## src/rtl/spi_cs_arbiter.sv

```systemverilog
// Round-robin arbiter sharing one SPI host among NumReq chip-select owners, with CS setup/idle
// sequencing. Optional inactivity timeout enabled by defining SPI_ARB_TIMEOUT_EN.
module spi_cs_arbiter #(
    parameter int unsigned NumReq        = 4,
    parameter int unsigned CsSetupCycles = 2,
    parameter int unsigned CsIdleCycles  = 3,
    parameter int unsigned TimeoutCycles = 256
) (
    input  logic                      clk_sys_i,
    input  logic                      rst_sys_i,
    input  logic [NumReq-1:0]         req_i,
    input  logic [NumReq-1:0]         release_i,
    input  logic                      activity_i,
    output logic [NumReq-1:0]         gnt_o,
    output logic [$clog2(NumReq)-1:0] owner_o,
    output logic                      busy_o,
    output logic [NumReq-1:0]         spi_cs_no,
    output logic                      timeout_o
);

    localparam int unsigned IdxW   = $clog2(NumReq);
    localparam int unsigned CntMax = (CsSetupCycles > CsIdleCycles) ? CsSetupCycles
                                                                     : CsIdleCycles;
    localparam int unsigned CntW   = $clog2(CntMax + 1);
    localparam logic [NumReq-1:0] Lsb = NumReq'(1);

    typedef enum logic [1:0] {
        StIdle,
        StSetup,
        StOwned,
        StTeardown
    } state_e;

    state_e            state_q;
    logic [CntW-1:0]   cnt_q;
    logic [IdxW-1:0]   rr_q;

    logic              any_req;
    logic [IdxW-1:0]   winner;
    logic [IdxW-1:0]   cand;
    logic [IdxW-1:0]   rr_after_owner;
    logic [NumReq-1:0] owner_onehot;
    logic [NumReq-1:0] winner_onehot;
    logic              owner_req;
    logic              owner_rel;
    logic              enter_owned;
    logic              tmo_fire;
    logic              tmo_expired;

    // First set request searching upward from rr_q, wrapping at NumReq.
    always_comb begin
        any_req = 1'b0;
        winner  = '0;
        cand    = '0;
        for (int k = 0; k < NumReq; k++) begin
            cand = IdxW'((int'(rr_q) + k) % NumReq);
            if (!any_req && req_i[cand]) begin
                any_req = 1'b1;
                winner  = cand;
            end
        end
    end

    assign owner_onehot   = Lsb << owner_o;
    assign winner_onehot  = Lsb << winner;
    assign owner_req      = req_i[owner_o];
    assign owner_rel      = release_i[owner_o];
    assign rr_after_owner = (owner_o == IdxW'(NumReq - 1)) ? '0 : owner_o + IdxW'(1);
    assign enter_owned    = (state_q == StSetup) && owner_req && (cnt_q == '0);

`ifdef SPI_ARB_TIMEOUT_EN
    localparam int unsigned TmoW = $clog2(TimeoutCycles + 1);

    logic [TmoW-1:0] tmo_q;

    always_ff @(posedge clk_sys_i) begin
        if (rst_sys_i) begin
            tmo_q <= '0;
        end else if (enter_owned || activity_i) begin
            tmo_q <= TmoW'(TimeoutCycles);
        end else if (tmo_q != '0) begin
            tmo_q <= tmo_q - TmoW'(1);
        end
    end

    // The pulse is issued as the count reaches zero; revocation follows on the next edge.
    assign tmo_fire    = (state_q == StOwned) && (tmo_q == TmoW'(1)) && !activity_i;
    assign tmo_expired = (state_q == StOwned) && (tmo_q == '0);
`else
    logic unused_activity;
    assign unused_activity = activity_i ^ (TimeoutCycles == 0);
    assign tmo_fire        = 1'b0;
    assign tmo_expired     = 1'b0;
`endif

    always_ff @(posedge clk_sys_i) begin
        if (rst_sys_i) begin
            state_q   <= StIdle;
            cnt_q     <= '0;
            rr_q      <= '0;
            gnt_o     <= '0;
            owner_o   <= '0;
            busy_o    <= 1'b0;
            spi_cs_no <= '1;
            timeout_o <= 1'b0;
        end else begin
            timeout_o <= 1'b0;
            unique case (state_q)
                StIdle: begin
                    if (any_req) begin
                        state_q   <= StSetup;
                        owner_o   <= winner;
                        spi_cs_no <= ~winner_onehot;
                        busy_o    <= 1'b1;
                        cnt_q     <= CntW'(CsSetupCycles - 1);
                    end
                end
                StSetup: begin
                    if (!owner_req) begin
                        state_q   <= StTeardown;
                        spi_cs_no <= '1;
                        cnt_q     <= CntW'(CsIdleCycles - 1);
                        rr_q      <= rr_after_owner;
                    end else if (cnt_q == '0) begin
                        state_q <= StOwned;
                        gnt_o   <= owner_onehot;
                    end else begin
                        cnt_q <= cnt_q - CntW'(1);
                    end
                end
                StOwned: begin
                    // Release beats a still-asserted request, so the owner drops to lowest priority.
                    if (owner_rel || !owner_req || tmo_expired) begin
                        state_q   <= StTeardown;
                        gnt_o     <= '0;
                        spi_cs_no <= '1;
                        cnt_q     <= CntW'(CsIdleCycles - 1);
                        rr_q      <= rr_after_owner;
                    end else if (tmo_fire) begin
                        timeout_o <= 1'b1;
                    end
                end
                StTeardown: begin
                    if (cnt_q == '0) begin
                        state_q <= StIdle;
                        busy_o  <= 1'b0;
                    end else begin
                        cnt_q <= cnt_q - CntW'(1);
                    end
                end
                default: state_q <= StIdle;
            endcase
        end
    end

    gnt_onehot_a: assert property (@(posedge clk_sys_i) disable iff (rst_sys_i)
        $onehot0(gnt_o));
    cs_onehot_a: assert property (@(posedge clk_sys_i) disable iff (rst_sys_i)
        $onehot0(~spi_cs_no));
    gnt_has_cs_a: assert property (@(posedge clk_sys_i) disable iff (rst_sys_i)
        (gnt_o & spi_cs_no) == '0);

endmodule
```

## config.mk

```make
export PLATFORM = asap7
export DESIGN_NAME = spi_cs_arbiter
export DESIGN_NICKNAME = d
export VERILOG_FILES = /design/src/rtl/spi_cs_arbiter.sv
export SDC_FILE = /design/constraint.sdc
export NUM_CORES = 1
export LEC_CHECK = 0
export ABC_CLOCK_PERIOD_IN_PS = 770
export BUFFER_PORTS_ARGS = -buffer_cell BUFx2_ASAP7_75t_R
export CORE_UTILIZATION = 40
export CORNER = TC
export CTS_CLUSTER_SIZE = 25
export DETAILED_ROUTE_END_ITERATION = 10
export MAX_ROUTING_LAYER = M5
export PLACE_DENSITY = 0.64
export RECOVER_POWER = 25
export SLEW_MARGIN = 20
export SYNTH_ARGS = -nofsm -noshare
export SYNTH_HDL_FRONTEND = slang
export SYNTH_SLANG_ARGS = --single-unit
```

## constraint.sdc

```tcl
# times in ps, capacitances in fF
create_clock -name clk_sys_i -period 770 [get_ports clk_sys_i]
set_clock_uncertainty 20 [all_clocks]
set_input_delay 154 -clock clk_sys_i [delete_from_list [all_inputs] [get_ports clk_sys_i]]
set_output_delay 154 -clock clk_sys_i [all_outputs]
set_load 1 [all_outputs]
```

==> impl_metrics.py, run 1 <==
metrics = {
    "run_status": {
        "status": "finished, final reports clean",
    },
    "timing": {
        "slew_viol_final": 0,
        "setup_viol": 0,
        "maxSlewHeadroom_pct": 67.9,
        "worstMarginPinSlew_ps": 103,
        "fin_ws_ps": 407,
        "fin_crit_sh_pct": 47.1,
        "finalHoldViolCount": 0,
        "fmax_ghz": 2.75,
        "min_period_ps": 363,
        "rsz0062_at_grt": "false",
        "setup_tns_ps": 0,
    },
    "routing": {
        "vias": 1203,
        "via_per_inst": 6.20,
        "wire_per_inst_um": 1.49,
        "route.m4.wl_um": 17,
        "drt_pass1_iterations": 3,
        "wl_m3_um": 141,
        "wl_m2_um": 111,
        "postRouteAntennaNets": 0,
        "drt_iter0_markers": 27,
        "drt_wl_total_um": 290,
        "drc": 0,
    },
    "placement": {
        "preCtsSetupSlack_ps": 371,
        "gpl.final_weighted_congestion": 0.525,
        "dp_cells": 190,
        "io_buffer_count": 20,
        "hpwlAfterDp_um": 230,
    },
    "worst_setup_path": {
        "reg2reg_depth": 6,
        "r2r_setup_slack_ps": 439,
        "critPathLaunchType": "register",
        "cp_max_fo": 9,
        "required_ps": 596,
        "startpoint": "owner_o[1]",
        "reg2reg_to": "rr_q[1]",
        "cp.arrival_ps": 189,
        "setup.worst_path.end_class": "primary output",
        "r2r_start": "owner_o[1]",
        "critPathKind": "register to primary output",
    },
    "power": {
        "ir_drop_mv": 1.55,
        "p_per_area_mw_per_mm2": 6890,
        "finalPower_uw": 126,
        "p_leak_nw": 15.0,
    },
    "cells_and_area": {
        "fin_cells": 194,
        "fin_util_pct": 46.7,
        "drive_gt1_share_pct": 40.5,
        "regArea_um2": 4.96,
        "finalNetCount": 160,
        "syn2layout_area_growth_pct": 12.5,
        "multiInputGateArea_um2": 9.10,
        "diodes": 0,
        "fillCellCount": 221,
        "mostFrequentLayoutCells": "24 x BUFx2, 17 x INVx1, 17 x DFFHQNx1",
        "final_common_cell": "BUFx2",
    },
    "global_routing": {
        "grt_max_degree": 21,
        "first_global_vias": 1141,
        "grt_overflow": 0,
        "grt_pass1_wl_um": 484,
        "track_usage_pct": 7.13,
    },
    "clock_network": {
        "htree_levels": 1,
        "clock_latency_ps": 45,
        "clkTransAtPathRegs_ps": 30,
        "numCtsBuffers": 3,
        "post_cts_resized": 0,
        "cts_tree": "done",
        "clock_path_buffers": 2,
        "clock-root-buffer": "BUFx2",
        "postCtsSetupBuffers": 0,
        "cts_sinks": 17,
        "ctsHoldBuffers": 0,
    },
    "min_path": {
        "min_path_cells": 2,
        "worstHoldEndpoint": "gnt_o[3]",
        "hold_path_class": "register to register",
        "hold_start": "gnt_o[3]",
    },
    "synth": {
        "syn-instance-count": 132,
        "ys_warn_count": 1,
        "syn_area_per_cell_um2": 0.123,
        "syn_nets": 143,
        "ys_ff_latch": 17,
        "netlist_area_um2": 16.3,
        "yosysUniqueCellTypes": 31,
        "ys_seq_area_share_pct": 30.5,
    },
    "floorplanning": {
        "dieHeight_um": 8.38,
        "start_util_pct": 41.5,
        "rows": 23,
        "die_area_um2": 70.2,
        "dieWidth_um": 8.38,
        "core_um2": 39.2,
        "ios": 23,
    },
    "job": {
        "drv_cap": 0,
    },
}
[critical path: stages (launching register included)]
cell and delay (ps):
DFFHQNx1 98, INVx6 20, BUFx2 25
[synthesized netlist by cell type, drive strengths merged]
master  instances  area, um2
AOI21           4      0.467
OR4             4      0.408
AND3            2      0.175
AND2            4      0.350
AOI221          1      0.204
AO21            8      0.700
OR5             4      0.496
XOR2            2      0.321
AO221           1      0.146
TIELO           1     0.0437
NAND2           9      0.787
BUF             8      0.991
NOR2            4      0.408
OR3             5      0.437
OA31            2      0.437
DFFHQN         17       4.96
OA21            5      0.510
OA211           9       1.05
INV            22       1.12
OAI21           8      0.933
AO22            3      0.394
OR2             5      0.437
AO32            4      0.496
[registers in the layout (all words and copies together) (netlist names)]
| register | cells |
|---|---|
| gnt_o | 4 |
| owner_o | 2 |
| state_q | 2 |
| cnt_q | 2 |
| spi_cs_no | 4 |
| busy_o | 1 |
| rr_q | 2 |
[layer usage]
metal | up-vias | GRT usage (%) | part of all wire, %
M5 | 0 | 3.02 | 6.6
M6 | 0 | - | 0
M1 | 493 | - | -
M4 | 17 | 1.62 | 5.9
M7 | - | - | 0
M2 | 645 | 10.8 | 38
M3 | 48 | 11.3 | 49
[how the worst max path moves through the flow]
stage | to | slack, ps | cells past startpoint
final | owner_o[1] | 407 | 2
after global routing | owner_o[1] | 398 | 2
after detailed placement | rr_q[1] | 371 | 7
after global placement | rr_q[1] | 372 | 7
after CTS | owner_o[1] | 405 | 2
after floorplan | rr_q[0] | 410 | 7
[where the power goes]
part	switching (mW)	leakage (nW)	internal, mW	total, mW
registers	0.0101	3.78	0.0387	0.0488
logic	0.0331	10.9	0.0305	0.0636
clock network	0.00845	0.273	0.00531	0.0138
[cells by family (layout without fill, tap and decap cells)]
group                     count (synthesis)  in the layout  synth area share [%]
AOI/OAI and AO/OA                        45             45                  32.8
other                                     1              1                 0.269
and+or+nand+nor                          37             37                  21.5
buffers and inverters                    30             46                  13.0
xor gates and xnor gates                  2              2                  1.97
DFF                                      17             17                  30.5
[area by class of cell]
cell class                      count  area share [%]
Sequential cell                    17            27.1
Timing Repair Buffer               20            7.96
Tie cell                            1           0.239
Multi-Input combinational cell     84            49.7
Tap cell                           46            7.32
Inverter                           22            6.13
Clock buffer                        4            1.59
[through the flow]
stage	hold WS, ps	instance area [um2]
after detailed placement	48.4	18.1
after global placement	48.4	18.1
final	47.3	18.3
after global routing	50.6	18.3
after floorplan	46.9	16.3
after CTS	47.7	18.4
Note: power is estimated with default switching activity, not from simulation.
==> run 2, diff against run 1 <==
--- a/config.mk
+++ b/config.mk
@@ -5,7 +5,7 @@
 export SDC_FILE = /design/constraint.sdc
 export NUM_CORES = 1
 export LEC_CHECK = 0
-export ABC_CLOCK_PERIOD_IN_PS = 770
+export ABC_CLOCK_PERIOD_IN_PS = 340
 export BUFFER_PORTS_ARGS = -buffer_cell BUFx2_ASAP7_75t_R
 export CORE_UTILIZATION = 40
 export CORNER = TC
==> constraint.sdc (replaced) <==
# times in ps, capacitances in fF
create_clock -name clk_sys_i -period 340 [get_ports clk_sys_i]
set_clock_uncertainty 20 [all_clocks]
set_input_delay 68 -clock clk_sys_i [delete_from_list [all_inputs] [get_ports clk_sys_i]]
set_output_delay 68 -clock clk_sys_i [all_outputs]
set_load 1 [all_outputs]
==> impl_metrics.py, run 2 (synthesis results as in run 1) <==
metrics = {
    "run_status": {
        "status": "finished, final reports clean",
    },
    "placement": {
        "dp_cells": 193,
        "hpwlAfterDp_um": 235,
        "gpl.final_weighted_congestion": 0.524,
        "io_buffer_count": 20,
        "preCtsSetupSlack_ps": 17.6,
    },
    "routing": {
        "route.m4.wl_um": 21,
        "drt_iter0_markers": 20,
        "wl_m2_um": 109,
        "vias": 1182,
        "wl_m3_um": 134,
        "drt_wl_total_um": 286,
        "postRouteAntennaNets": 0,
        "drc": 0,
        "top_layer": "M5",
        "via_per_inst": 6.00,
        "wire_per_inst_um": 1.45,
        "drt_pass1_iterations": 4,
    },
    "timing": {
        "min_period_ps": 320,
        "setup_viol": 0,
        "fin_crit_sh_pct": 94.0,
        "rsz0062_at_grt": "false",
        "maxSlewHeadroom_pct": 72.3,
        "fin_ws_ps": 20.5,
        "slew_viol_final": 0,
        "setup_tns_ps": 0,
        "worstMarginPinSlew_ps": 88.6,
        "fmax_ghz": 3.13,
        "whs_ps": 34.4,
        "finalHoldViolCount": 0,
    },
    "power": {
        "switchingPower_uw": 119,
        "comb_power_share_pct": 51.5,
        "p_int_uw": 182,
        "ir_drop_mv": 3.81,
        "p_leak_nw": 15.6,
        "p_clk_share_pct": 13.7,
        "p_per_area_mw_per_mm2": 16100,
        "seqPwrFrac_pct": 34.9,
        "switching_share_pct": 39.6,
    },
    "cells_and_area": {
        "finalNetCount": 163,
        "drive_gt1_share_pct": 41.7,
        "fillCellCount": 192,
        "fin_cells": 197,
        "diodes": 0,
        "mostFrequentLayoutCells": "24 x BUFx2, 18 x INVx1, 17 x DFFHQNx1",
        "top_regs": "gnt_o: 4 flops, spi_cs_no: 4 flops",
        "final_common_cell": "BUFx2",
        "syn2layout_area_growth_pct": 15.1,
    },
    "worst_setup_path": {
        "reg2reg_depth": 6,
        "setup.worst_path.end_class": "register",
        "cp.arrival_ps": 338,
        "cp_max_fo": 7,
        "critPathLaunchType": "register",
        "critPathKind": "register to register",
        "reg2reg_to": "spi_cs_no[2]",
        "r2r_setup_slack_ps": 20,
        "r2r_start": "owner_o[1]",
        "required_ps": 358,
    },
    "min_path": {
        "min_path_cells": 2,
        "hold_path_class": "primary input to register",
        "hold_start": "rst_sys_i",
        "worstHoldEndpoint": "state_q[0]",
    },
    "clock_network": {
        "postCtsSetupBuffers": 0,
        "cts_tree": "done",
        "clock_path_buffers": 2,
        "numCtsBuffers": 3,
        "clock_latency_ps": 46,
        "clkTransAtPathRegs_ps": 33,
        "clock-root-buffer": "BUFx2",
        "ctsHoldBuffers": 0,
        "htree_levels": 1,
        "cts_sinks": 17,
        "post_cts_resized": 0,
    },
    "floorplanning": {
        "rows": 23,
        "die_area_um2": 70.2,
        "ios": 23,
        "dieWidth_um": 8.38,
        "start_util_pct": 41.5,
        "core_um2": 39.2,
        "dieHeight_um": 8.38,
    },
    "global_routing": {
        "first_global_vias": 1144,
        "grt_overflow": 0,
        "track_usage_pct": 7.03,
        "grt_max_degree": 21,
        "grt_pass1_wl_um": 477,
    },
    "job": {
        "drv_cap": 0,
    },
}
[run 2: routing by layer]
metal	vias up	GRT usage [%]
M3	52	10.3
M4	18	1.62
M7	-	-
M5	0	3.47
M6	0	-
M2	613	11.1
M1	499	-
[run 2: power by group through the flow]
stage / combinational (mW) / clock (mW) / sequential, mW
after floorplan: 0.149 / 0 / 0.103
after global placement: 0.155 / 0 / 0.108
after detailed placement: 0.157 / 0 / 0.108
after CTS: 0.157 / 0.0418 / 0.106
after global routing: 0.163 / 0.0440 / 0.106
final: 0.155 / 0.0411 / 0.105
[run 2: worst max-delay path by stage]
stage                         endpoint  startpoint  slack, ps  cells after the start
after floorplan                rr_q[0]  owner_o[1]         48                      8
after global placement    spi_cs_no[2]  owner_o[1]         20                      6
after detailed placement  spi_cs_no[2]  owner_o[1]         18                      6
after CTS                 spi_cs_no[2]  owner_o[1]         20                      6
after global routing      spi_cs_no[0]  owner_o[1]         10                      6
final                     spi_cs_no[2]  owner_o[1]         20                      6
[run 2: worst max-delay path: stages, from the launching register on]
cell      delay (ps)
DFFHQNx1          93
INVx6             19
OA211x2           33
AO32x2            43
AOI221x1          45
OR3x1             29
OA31x2            27
[run 2: layout make-up]
class | count | area (um2) | area share [%]
Multi-Input combinational cell | 84 | 9.16 | 48.9
Sequential cell | 17 | 4.96 | 26.5
Timing Repair Buffer | 23 | 1.71 | 9.11
Tap cell | 46 | 1.34 | 7.16
Inverter | 22 | 1.11 | 5.91
Clock buffer | 4 | 0.423 | 2.26
Tie cell | 1 | 0.0437 | 0.233
[run 2: per-stage QoR]
| step | cell area [um2] | total power [mW] | utilization, % |
|---|---|---|---|
| after global placement | 18.3 | 0.263 | 46.7 |
| after global routing | 18.7 | 0.314 | 47.8 |
| after detailed placement | 18.3 | 0.265 | 46.7 |
| after CTS | 18.8 | 0.304 | 47.8 |
| after floorplan | 16.3 | 0.253 | - |
| final | 18.7 | 0.301 | 47.8 |
